[src/rtl/lsu_cache_port.sv]
// Load/store sequencer in front of the cache. It takes one CPU request at a time,
// rejects misaligned or illegal sizes, and drives the cache strobes using the
// cache_rdy fall/rise handshake. It answers with a single-cycle response and keeps
// saturating access and stall counters.
module lsu_cache_port #(
  parameter int unsigned TIMEOUT = 1024,
  parameter int unsigned CNT_W   = 32
) (
  input  logic             clk,
  input  logic             rst,
  input  logic             req_valid,
  output logic             req_ready,
  input  logic             req_we,
  input  logic [1:0]       req_size,
  input  logic             req_unsigned,
  input  logic [31:0]      req_addr,
  input  logic [31:0]      req_wdata,
  output logic             rsp_valid,
  output logic             rsp_err,
  output logic [31:0]      rsp_rdata,
  output logic             ren,
  output logic             wen,
  output logic [31:0]      addr,
  output logic [31:0]      din,
  output logic [4:0]       loadcntrl,
  output logic [2:0]       storecntrl,
  input  logic [31:0]      dout,
  input  logic             cache_rdy,
  output logic [CNT_W-1:0] access_cnt,
  output logic [CNT_W-1:0] stall_cnt
);

  localparam int unsigned TmoW = $clog2(TIMEOUT + 1);

  typedef enum logic [2:0] {StIdle, StWaitRdy, StReq, StBusy, StResp, StErr} state_e;

  state_e            state_q, state_d;
  logic              we_q, we_d, uns_q, uns_d;
  logic [1:0]        size_q, size_d;
  logic [31:0]       addr_q, addr_d, din_q, din_d, rdata_q, rdata_d;
  logic              ren_q, ren_d, wen_q, wen_d;
  logic [4:0]        lc_q, lc_d, lc_dec;
  logic [2:0]        sc_q, sc_d, sc_dec;
  logic [TmoW-1:0]   tmo_q, tmo_d;
  logic [CNT_W-1:0]  acc_q, acc_d, stall_q, stall_d;
  logic              misaligned, in_access, tmo_hit, acc_inc;

  assign in_access = (state_q == StReq) || (state_q == StBusy);
  // Fires on the TIMEOUT-th cycle spent in REQ+BUSY.
  assign tmo_hit   = in_access && (tmo_q == TmoW'(TIMEOUT - 1));

  // Alignment check on the incoming request.
  always_comb begin
    misaligned = 1'b0;
    unique case (req_size)
      2'b00:   misaligned = 1'b0;
      2'b01:   misaligned = req_addr[0];
      2'b10:   misaligned = |req_addr[1:0];
      default: misaligned = 1'b1;
    endcase
  end

  // Decode the latched access type into the cache's one-hot control buses.
  always_comb begin
    lc_dec = '0;
    sc_dec = '0;
    unique case (size_q)
      2'b00: begin
        lc_dec = uns_q ? 5'b01000 : 5'b00001;
        sc_dec = 3'b001;
      end
      2'b01: begin
        lc_dec = uns_q ? 5'b10000 : 5'b00010;
        sc_dec = 3'b010;
      end
      2'b10: begin
        lc_dec = 5'b00100;
        sc_dec = 3'b100;
      end
      default: begin
        lc_dec = '0;
        sc_dec = '0;
      end
    endcase
  end

  // Next-state, strobe and counter logic.
  always_comb begin
    state_d = state_q;
    we_d    = we_q;
    uns_d   = uns_q;
    size_d  = size_q;
    addr_d  = addr_q;
    din_d   = din_q;
    rdata_d = rdata_q;
    ren_d   = ren_q;
    wen_d   = wen_q;
    lc_d    = lc_q;
    sc_d    = sc_q;
    tmo_d   = tmo_q;
    acc_inc = 1'b0;
    unique case (state_q)
      StIdle: begin
        if (req_valid) begin
          we_d    = req_we;
          uns_d   = req_unsigned;
          size_d  = req_size;
          addr_d  = req_addr;
          din_d   = req_wdata;
          state_d = misaligned ? StErr : StWaitRdy;
        end
      end
      StWaitRdy: begin
        if (cache_rdy) begin
          state_d = StReq;
          tmo_d   = '0;
          ren_d   = ~we_q;
          wen_d   = we_q;
          lc_d    = we_q ? 5'b0 : lc_dec;
          sc_d    = we_q ? sc_dec : 3'b0;
        end
      end
      StReq, StBusy: begin
        tmo_d = tmo_q + 1'b1;
        if (tmo_hit) begin
          state_d = StErr;
          acc_inc = 1'b1;
        end else if (state_q == StReq && !cache_rdy) begin
          state_d = StBusy;
        end else if (state_q == StBusy && cache_rdy) begin
          state_d = StResp;
          rdata_d = dout;
        end
        // The strobe is dropped on the same edge that leaves REQ.
        if (state_d != StReq) begin
          ren_d = 1'b0;
          wen_d = 1'b0;
          lc_d  = '0;
          sc_d  = '0;
        end
      end
      StResp: begin
        acc_inc = 1'b1;
        state_d = StIdle;
      end
      StErr:   state_d = StIdle;
      default: state_d = StIdle;
    endcase
    acc_d   = (acc_inc && acc_q != '1) ? acc_q + 1'b1 : acc_q;
    stall_d = (in_access && stall_q != '1) ? stall_q + 1'b1 : stall_q;
  end

  // State and datapath registers.
  always_ff @(posedge clk or negedge rst) begin
    if (!rst) begin
      state_q <= StIdle;
      we_q    <= 1'b0;
      uns_q   <= 1'b0;
      size_q  <= '0;
      addr_q  <= '0;
      din_q   <= '0;
      rdata_q <= '0;
      ren_q   <= 1'b0;
      wen_q   <= 1'b0;
      lc_q    <= '0;
      sc_q    <= '0;
      tmo_q   <= '0;
      acc_q   <= '0;
      stall_q <= '0;
    end else begin
      state_q <= state_d;
      we_q    <= we_d;
      uns_q   <= uns_d;
      size_q  <= size_d;
      addr_q  <= addr_d;
      din_q   <= din_d;
      rdata_q <= rdata_d;
      ren_q   <= ren_d;
      wen_q   <= wen_d;
      lc_q    <= lc_d;
      sc_q    <= sc_d;
      tmo_q   <= tmo_d;
      acc_q   <= acc_d;
      stall_q <= stall_d;
    end
  end

  assign req_ready  = (state_q == StIdle);
  assign rsp_valid  = (state_q == StResp) || (state_q == StErr);
  assign rsp_err    = (state_q == StErr);
  assign rsp_rdata  = (state_q == StResp && !we_q) ? rdata_q : 32'h0;
  assign ren        = ren_q;
  assign wen        = wen_q;
  assign addr       = addr_q;
  assign din        = din_q;
  assign loadcntrl  = lc_q;
  assign storecntrl = sc_q;
  assign access_cnt = acc_q;
  assign stall_cnt  = stall_q;

endmodule

[config.mk]
export PLATFORM = ihp-sg13g2
export DESIGN_NAME = lsu_cache_port
export DESIGN_NICKNAME = d
export VERILOG_FILES = /design/src/rtl/lsu_cache_port.sv
export SDC_FILE = /design/constraint.sdc
export NUM_CORES = 1
export LEC_CHECK = 0
export BUFFER_PORTS_ARGS = -buffer_cell sg13g2_buf_4
export CORE_MARGIN = 25
export CORE_UTILIZATION = 57
export CTS_BUF_LIST = sg13g2_buf_4 sg13g2_buf_8
export DETAILED_ROUTE_END_ITERATION = 10
export PLACE_DENSITY = 0.95
export SKIP_LAST_GASP = 1
export SYNTH_ARGS = -nofsm -noshare
export SYNTH_HDL_FRONTEND = slang
export SYNTH_SLANG_ARGS = --single-unit
[constraint.sdc]
create_clock -name clk -period 2.6 [get_ports clk]
set_input_delay 0.52 -clock clk [delete_from_list [all_inputs] [get_ports clk]]
set_output_delay 0.52 -clock clk [all_outputs]
set_load 0.01 [all_outputs]
==> results of run 1 <==
-- worst register-to-register path, stage delays in order (launching register included) --
cell,delay [ns]
dfrbpq_1,0.25
and4_1,0.25
nand4_1,0.33
nor3_2,0.17
and3_1,0.16
buf_1,0.18
nand4_1,0.18
xnor2_1,0.12
-- power breakdown --
group	internal (mW)	switching [mW]
logic	1.37	0.964
registers	5.22	0.433
clock network	1.38	0.825
-- flip-flops by register name (all words and copies together) (netlist names) --
register and flops:
wen 1, we_q 1, state_q 3, loadcntrl 5, tmo_q 11, rdata_q 32, addr 32, storecntrl 3
access_cnt 32, size_q 2, din 32, ren 1, uns_q 1, stall_cnt 32
-- path summary, 6_finish.rpt --
| check | start | endpoint | depth (start not counted) |
|---|---|---|---|
| hold reg to reg | access_cnt[3] | access_cnt[3] | 1 |
| setup / recovery | state_q[2] | rsp_rdata[1] | 7 |
| max in group asynchronous | rst | access_cnt[28] | 4 |
| setup reg to reg | access_cnt[0] | access_cnt[23] | 7 |
| min in group asynchronous | rst | addr[21] | 2 |
| hold / removal | access_cnt[3] | access_cnt[3] | 1 |
-- Yosys cell counts (all sizes together) --
master	instances	share of area, %
nand2b	4	0.24
nand3	23	1.4
and2	38	2.3
nor4	5	0.51
nor3	12	0.97
a22oi	11	0.80
or4	1	0.097
a21oi	9	0.58
nor2b	7	0.45
xor2	19	1.8
a21o	9	0.76
mux2	105	13
and3	14	1.2
and4	16	1.6
dfrbpq	188	61
nand2	35	1.7
o21ai	16	0.97
inv	35	1.3
nand4	24	1.7
or2	2	0.12
buf	37	2.7
xnor2	36	3.5
nor2	25	1.2
a221oi	1	0.097
-- area by class of cell --
type                    instances  area [um2]
flip-flops and latches        188        9210
fillers                       913        5480
multi-input cells             412        5210
repair buffers                332        4410
clock buffers                  49        1160
inverters                      35         191
clock inverters                 4        21.8
-- cells by family after synthesis --
group | after synthesis
compound gates | 46
xor+xnor | 55
buf+inv | 72
flops | 188
mux | 105
simple gates | 206
-- per-layer routing --
layer / global-route usage (%) / up-vias / part of all wire [%]
Metal5: 0 / - / 0
Metal1: - / 3163 / -
Metal3: 14.1 / 130 / 37
Metal4: 0 / 0 / 1.5
Metal2: 30.0 / 3061 / 61
-- per-stage QoR --
stage,instances,utilization [%],hold WS (ns)
global placement,967,74.1,0.280
floorplan,672,-,0.268
global route,1020,78.7,0.301
finish,1020,78.7,0.290
CTS,1020,78.7,0.291
detailed placement,967,74.1,0.285
==> results.md, run 1 <==
* Max frequency at approximately 440 MHz
* Crit Path Class: reg2out
* R2R Setup Slk at 0.86 ns
* Ys Warns at 1
* HPWL after DPL at 28.1 mm
* Unique masters post-synth at 34
* Pin count of the biggest net entering global routing at 17
* Max rail drop VDD at about 4.1 mV
* Buf/Inv on CP at 3
* Antenna violations before repair at 0
* Largest family of logic cells by synthesized area: simple AND/OR/NAND/NOR gates
* Final Cell Area at 20,200 um2
* Root Driver: buf_8
* Simple logic cell fraction of the synthesized area at roughly 13%
* Post-CTS setup buffers at 0
* Syn nets at 776
* DP Worst Slack at between 0.7 and 0.8 ns
* Status: finished with violations
* Critical Path Sink Type: primary output
* Number of setup violations in the final report at 0
* Die height at roughly 210 um
* Worst-path clk slew at about 0.030 ns
* Max-fanout violation count at 1
* Number of placed I/O pins at ~280
* Post-synthesis sequential area ratio at 61.4%
* CP Data Arrival Time at around 1.8 ns
* Floorplan row count at 42
* Port buffer count at 276
* XOR/XNOR share of the synthesized area at ~5.3%
* Violated checks: fanout limit
* Mean Syn Cell Area at roughly 22 um2
* Drt initial violations at between 300 and 400
* Drt pass-1 iters at 4
* Final wirelength at between 30 and 40 mm
* CP top delay family: simple AND/OR/NAND/NOR gates
* Via density at 6.23
* Gr ovfl total at 0
* Initial Util at 58.4%
* Crit-path cells: nor2b_1 -> nand2_1 -> nor2_1 -> buf_1 -> buf_1 -> and2_1 -> buf_4
* Dpl cell area at roughly 19,000 um2
* # diodes at 0
* Final period util at approximately 87%
* Lkg Pwr at around 540 nW
* Synthesized cell area at between 15,000 and 20,000 um2
* Post-CTS sizing at 0
* Clock buffer depth at 3
* DR WL Metal4 at 552 um
* Core box area at between 20,000 and 30,000 um2
* Layout Skew at 0.00685 ns
* Synthesized flop and latch total at between 150 and 200
* Cell mode on critical path: buf_1
* Commonest non-fill, non-tap cell in the layout: buf_4
* Slew at the pin closest to its max-slew limit at about 0.45 ns
* GRT Total Usage at 10.6%
* Routed Antenna Nets at 0
* Post-synthesis compound-gate area fraction at approximately 3.2%
* Required @ worst endpoint at around 2.1 ns
* Wire per inst at around 36 um
* RSZ-0062 raised after global routing: no
* Slowest CP cell: nor2_1
* CTS tree: built
* Number of global-route vias before repair at approximately 6,500
* GPL Wtd Cong at 0.584
* Final Hold Fails at 0
* Cts bufs inserted at a little under 50
* Via Count at approximately 6,400
* Tapcells at 0
* Mux cell area share after synthesis at ~13%
* Crit Path Max Fanout at 8
* Routed length on Metal2 at between 20 and 25 mm
* First-pass GRT wire length at between 50 and 60 mm
* Setup TNS Final at 0 ns
* Min Tclk post-route at around 2.3 ns
* Setup ws final at about 0.33 ns
* Width of the die at between 200 and 250 um
* H-Tree Depth at 5
* Slowest stage delay, CP at 0.26 ns
* Power density over the cells at around 510 nW/um2
* Hold-fix buffer count after cts at 0
* Slew margin rel. at between 80 and 90%
* Max-Cap Viols at 0
* Nets at 1,122
* Startpoint Class: flip-flop
* Synth Instances at around 670
* Area Overhead vs Synth at 34.6%
* Share of cells above drive strength 1 at around a third
* Min-delay worst type: reg2reg
* Most frequent cells in the layout: buf_4, dfrbpq_1, mux2_1
* Die area at 45,100 um2
* Clk Latency, worst-skew pair at about 0.31 ns
* Fin. max-slew vios at 0
* Total power at between 10 and 15 mW
* DRC Markers at 0
* DR WL Metal3 at between 10 and 15 mm
* Clk sinks at 188
No activity file was read; power rests on OpenSTA's default activity.
==> inputs of run 2 (changes only) <==
--- a/config.mk
+++ b/config.mk
@@ -6,12 +6,15 @@
 export NUM_CORES = 1
 export LEC_CHECK = 0
 export BUFFER_PORTS_ARGS = -buffer_cell sg13g2_buf_4
+export CELL_PAD_IN_SITES_DETAIL_PLACEMENT = 0
+export CELL_PAD_IN_SITES_GLOBAL_PLACEMENT = 1
 export CORE_MARGIN = 25
-export CORE_UTILIZATION = 57
+export CORE_UTILIZATION = 46
 export CTS_BUF_LIST = sg13g2_buf_4 sg13g2_buf_8
 export DETAILED_ROUTE_END_ITERATION = 10
 export PLACE_DENSITY = 0.95
 export SKIP_LAST_GASP = 1
+export SLEW_MARGIN = 5
 export SYNTH_ARGS = -nofsm -noshare
 export SYNTH_HDL_FRONTEND = slang
 export SYNTH_SLANG_ARGS = --single-unit
==> run 2 against run 1 <==
Effect of this change:
- the flow still finishes with violations (fanout limit)
- via count down 6.1%
- register-to-register slack better by 0.04 ns
- worst setup slack better by 0.15 ns
- clock skew shrank 0.00073 ns
- flip-flop and latch count stayed put
- critical path depth unchanged
- clock power is essentially flat
- fmax up 7.2%
- cell count up 0.20%
- count of clock-buffer cells in the layout is the same
- critical path type unchanged
==> results.md, run 2 (synthesized netlist as in run 1, its figures left out) <==
* Status: finished with violations
* Violated checks: fanout limit
* Min-delay worst type: reg2reg
* CTS tree: built
* DR WL Metal3 at around 14 mm
* GPL Wtd Cong at between 0.5 and 0.6
* Drt initial violations at about 270
* Floorplan row count at 47
* Worst hold slack at about 0.29 ns
* R2R Setup Slk at about 0.90 ns
* Fin. max-slew vios at 0
* Setup TNS Final at 0 ns
* H-Tree Depth at 5
* Post-CTS sizing at 0
* Tapcells at 0
* Port buffer count at between 200 and 300
* Via density at 5.84
* Clk Latency, worst-skew pair at approximately 0.30 ns
* Number of global-route vias before repair at ~6,300
* Min Tclk post-route at around 2.1 ns
* Max rail drop VDD at ~5.6 mV
* Pin count of the biggest net entering global routing at 17
* Wire per inst at approximately 32 um
* Worst-path clk slew at approximately 0.030 ns
* Worst reg2reg startpoint: state_q[2]
* Via Count at ~6,000
* Max frequency at roughly 470 MHz
* Initial Util at between 40% and 50%
* Antenna violations before repair at 0
* Metal2 usage at 21.0%
* Crit Path Max Fanout at 8
* Slew at the pin closest to its max-slew limit at ~0.44 ns
* Cts bufs inserted at 49
* Drt pass-1 iters at 4
* Required @ worst endpoint at between 2 and 2.5 ns
* Fill count at roughly 1,500
* Layout Utilization at a little over three fifths
* Register-to-Register Path Depth at 8
* DRC Markers at 0
* Hold-fix buffer count after cts at 0
* GRT Metal4 Usage at 0%
* Crit Path Class: reg2out
* Width of the die at approximately 230 um
* Layout Skew at between 0.006 and 0.007 ns
* Final Hold Fails at 0
* Commonest non-fill, non-tap cell in the layout: buf_4
* Grt peak-use layer: Metal2
* Slew margin rel. at between 80% and 90%
* Die height at between 200 and 250 um
* Routed Antenna Nets at 0
* Cells after DPL at approximately 970
* DR WL Metal4 at between 400 and 500 um
* Final wirelength at between 30 and 40 mm
* Lkg Pwr at 916 nW
* RSZ-0062 raised after global routing: no
* Clk sinks at about 190
* Max-Cap Viols at 0
* Max-fanout violation count at 1
* Share of cells above drive strength 1 at approximately 33%
* Startpoint Class: flip-flop
* Nets at 1,124
* Core box area at approximately 32,000 um2
* Power density over the cells at about 500 nW/um2
* Gr ovfl total at 0
* Routed length on Metal2 at 18.3 mm
* HPWL after DPL at ~27 mm
* Die area at ~53,000 um2
* GRT Total Usage at 8.16%
* Clock buffer depth at 3
* Root Driver: buf_8
* Number of setup violations in the final report at 0
* Post-Layout Cell Count at a little over 1,000
* Worst Hold Launch: loadcntrl[4]
* Most frequent cells in the layout: buf_4, dfrbpq_1, mux2_1
* FF-to-FF End: access_cnt[9]
* Number of placed I/O pins at 277
* Final period util at 81.3%
* Hold Path End: loadcntrl[4]
* GRT Metal3 Usage at roughly an eighth
* Hold Path Stages at 2
* Area Overhead vs Synth at 34.7%
* Post-CTS setup buffers at 0
* # diodes at 0
* CP Data Arrival Time at between 1.5 and 2 ns
* First-pass GRT wire length at roughly 50 mm
* Critical Path Sink Type: primary output
==> run 2: cell count changes in the layout (fill, tap and decap cells not counted), sizes merged <==
cell  before  now
buf      381  383
==> run 2: cell type report <==
class                           count  area, um2  area share, %
Sequential cell                   188       9210           45.6
Clock buffer                       49       1160           5.72
Timing Repair Buffer              334       4430           21.9
Clock inverter                      4       21.8          0.108
Inverter                           35        191          0.942
Multi-Input combinational cell    412       5210           25.8
==> run 2: worst max-delay path, cell delays in order, from the launching register on <==
cell	delay, ns
dfrbpq_1	0.21
nor2b_1	0.19
nand2_1	0.12
nor2_1	0.22
buf_1	0.17
buf_1	0.16
and2_1	0.13
buf_4	0.09
==> run 2: stage by stage <==
step | total power [mW] | worst slack [ns] | cell area (um2)
floorplan | 6.70 | 1.12 | 15000
global placement | 7.89 | 0.854 | 19000
detailed placement | 7.94 | 0.786 | 19000
CTS | 10.1 | 0.428 | 20200
global route | 10.5 | 0.261 | 20200
finish | 10.1 | 0.485 | 20200
==> run 2: how the worst max path moves through the flow <==
stage,slack (ns),start,end
floorplan,1.12,state_q[2],rsp_rdata[10]
global placement,0.85,state_q[2],rsp_rdata[13]
detailed placement,0.79,state_q[2],rsp_rdata[20]
CTS,0.43,state_q[2],rsp_rdata[20]
global route,0.26,state_q[2],rsp_rdata[20]
finish,0.49,state_q[2],rsp_rdata[20]
==> run 2: power breakdown <==
group          switching [mW]  internal [mW]  total (mW)
sequential              0.384           5.22        5.61
clock                   0.795           1.38        2.18
combinational           0.903           1.37        2.27
==> run 2: metal layers <==
layer | vias to the layer above | part of all wire, %
Metal2 | 2737 | 56
Metal3 | 63 | 43
Metal5 | - | 0
Metal1 | 3168 | -
Metal4 | 0 | 1.4
==> inputs of run 3 (changes only) <==
--- a/config.mk
+++ b/config.mk
@@ -9,10 +9,10 @@
 export CELL_PAD_IN_SITES_DETAIL_PLACEMENT = 0
 export CELL_PAD_IN_SITES_GLOBAL_PLACEMENT = 1
 export CORE_MARGIN = 25
-export CORE_UTILIZATION = 46
+export CORE_UTILIZATION = 39
 export CTS_BUF_LIST = sg13g2_buf_4 sg13g2_buf_8
 export DETAILED_ROUTE_END_ITERATION = 10
-export PLACE_DENSITY = 0.95
+export PLACE_DENSITY = 0.86
 export SKIP_LAST_GASP = 1
 export SLEW_MARGIN = 5
 export SYNTH_ARGS = -nofsm -noshare
==> constraint.sdc (replaced) <==
create_clock -name clk -period 1.78 [get_ports clk]
set_input_delay 0.356 -clock clk [delete_from_list [all_inputs] [get_ports clk]]
set_output_delay 0.356 -clock clk [all_outputs]
set_load 0.01 [all_outputs]
==> run 3 against run 2 <==
Effect of this change:
- the flow still finishes with violations (fanout limit)
- worst setup slack worse by 0.35 ns
- register-to-register slack worse by 0.75 ns
- routed wire length is 3.2% higher
- critical path type unchanged
- sequential power is 46% higher
- cell count is 1.3% higher
- final area is 0.73% higher
- via count is 0.20% higher
- die area is 14% higher
- largest power group unchanged
==> results.md, run 3 (synthesized netlist as in run 1, its figures left out) <==
* Status: finished with violations
* Violated checks: fanout limit
* Fin. max-slew vios at 0
* Switching Power at just over 3 mW
* Critical Path Sink Type: primary output
* Drt initial violations at between 200 and 250
* CP Data Arrival Time at 1.29 ns
* Dpl cell area at approximately 19,000 um2
* Max-fanout violation count at 1
* P_int at approximately 12 mW
* Number of global-route vias before repair at 6,505
* Antenna violations before repair at 0
* Switching Share at 20.9%
* Drt pass-1 iters at 4
* Width of the die at between 200 and 250 um
* First-pass GRT wire length at 50.7 mm
* R2R Setup Slk at roughly 0.15 ns
* Min Tclk post-route at about 1.6 ns
* Max-Cap Viols at 0
* Clk sinks at 188
* Die height at 246 um
* Slew margin rel. at between 80 and 90%
* Number of setup violations in the final report at 0
* GRT Total Usage at 7.37%
* Wire per inst at 32.9 um
* Clock buffer depth at 3
* Root Driver: buf_8
* Most frequent cells in the layout: buf_4, dfrbpq_1, mux2_1
* Final wirelength at 34.1 mm
* Power density over the cells at 727 nW/um2
* Commonest non-fill, non-tap cell in the layout: buf_4
* DRC Markers at 0
* Layout Skew at between 0.006 and 0.007 ns
* Lkg Pwr at approximately 1300 nW
* Crit Path Class: reg2out
* Via density at 5.78
* Gr ovfl total at 0
* Max rail drop VDD at ~21 mV
* Worst-path clk slew at 0.03 ns
* Via Count at 5,980
* Fill count at about 2,000
* Initial Util at 39.9%
* Nets at 1,137
* Port buffer count at around 280
* Share of cells above drive strength 1 at between 30 and 40%
* Final Hold Fails at 0
* Cts bufs inserted at 49
* Tapcells at 0
* Max frequency at between 600 and 700 MHz
* Routed Antenna Nets at 0
* Final Cell Area at 20,400 um2
* Area Overhead vs Synth at 35.7%
* Clk Latency, worst-skew pair at about 0.31 ns
* Share of power burned in registers at between 50% and 60%
* Multi-input gate area at 5220 um2
* Die area at between 60,000 and 70,000 um2
* Setup TNS Final at 0 ns
* Slew at the pin closest to its max-slew limit at 0.324 ns
* HPWL after DPL at about 28 mm
* H-Tree Depth at 5
* # diodes at 0
* CTS tree: built
* Min-delay worst type: in2reg
* Comb pwr share at between 20% and 30%
* Startpoint Class: flip-flop
* Required @ worst endpoint at around 1.4 ns
* Number of placed I/O pins at roughly 280
* Crit Path Max Fanout at 8
* Core box area at 37,700 um2
* Clock share of power at a little over a fifth
* Register Area at approximately 9200 um2
* Floorplan row count at 51
* RSZ-0062 raised after global routing: no
* Pin count of the biggest net entering global routing at 17
* GPL Wtd Cong at about 0.57
* Final period util at 92.6%
==> run 3: cell types whose count changed in the layout (fill, tap and decap cells not counted), sizes merged <==
cell,change
buf,+13
==> run 3: metrics by stage <==
step	utilization, %	hold WS, ns	cells	power, mW	worst slack (ns)
floorplan	-	0.268	672	9.79	0.366
global placement	50.9	0.279	980	11.6	0.220
detailed placement	50.9	0.285	980	11.6	0.133
CTS	54.0	0.202	1033	14.9	0.0411
global route	54.1	0.198	1035	15.4	0.00793
finish	54.1	0.226	1035	14.8	0.132
==> run 3: what timing repair did <==
| action | CTS | global route |
|---|---|---|
| setup buffers | 0 | 2 |
| endpoints found under the setup margin | 23 | 29 |
| resized for setup | 1 | 5 |
| hold buffers | 0 | 0 |
==> run 3: metal layers <==
metal	GRT usage [%]	routed length, um	vias to the layer above
Metal5	0	0	-
Metal4	0	126	0
Metal3	11.7	14800	34
Metal2	18.5	19100	2759
Metal1	-	-	3187
==> run 3: final cells by class <==
type                            count  area share [%]
Clock buffer                       49            5.68
Inverter                           35           0.936
Multi-Input combinational cell    412            25.6
Clock inverter                      4           0.107
Sequential cell                   188            45.2
Timing Repair Buffer              347            22.4
==> run 3: path summary, 6_finish.rpt <==
path	start	to	depth (start not counted)
worst max register to register	tmo_q[0]	access_cnt[23]	7
worst min-delay path	cache_rdy	state_q[0]	2
max in group asynchronous	rst	rdata_q[23]	3
min in group asynchronous	rst	state_q[2]	2
worst max-delay path	state_q[2]	rsp_rdata[26]	7
worst min register to register	access_cnt[29]	access_cnt[29]	1
==> run 3: critical path: stages, from the launching register on <==
cell,delay [ns]
dfrbpq_1,0.20
nor2b_2,0.15
nand2_2,0.08
nor2_1,0.10
buf_8,0.11
buf_1,0.13
and2_1,0.12
buf_4,0.09
==> run 3: power by group through the flow <==
stage	Sequential [mW]	Clock, mW	Combinational, mW
after floorplan	8.24	0	1.55
after global placement	8.20	0	3.37
after detailed placement	8.25	0	3.39
after CTS	8.21	3.28	3.43
after global routing	8.32	3.46	3.64
final	8.19	3.22	3.38
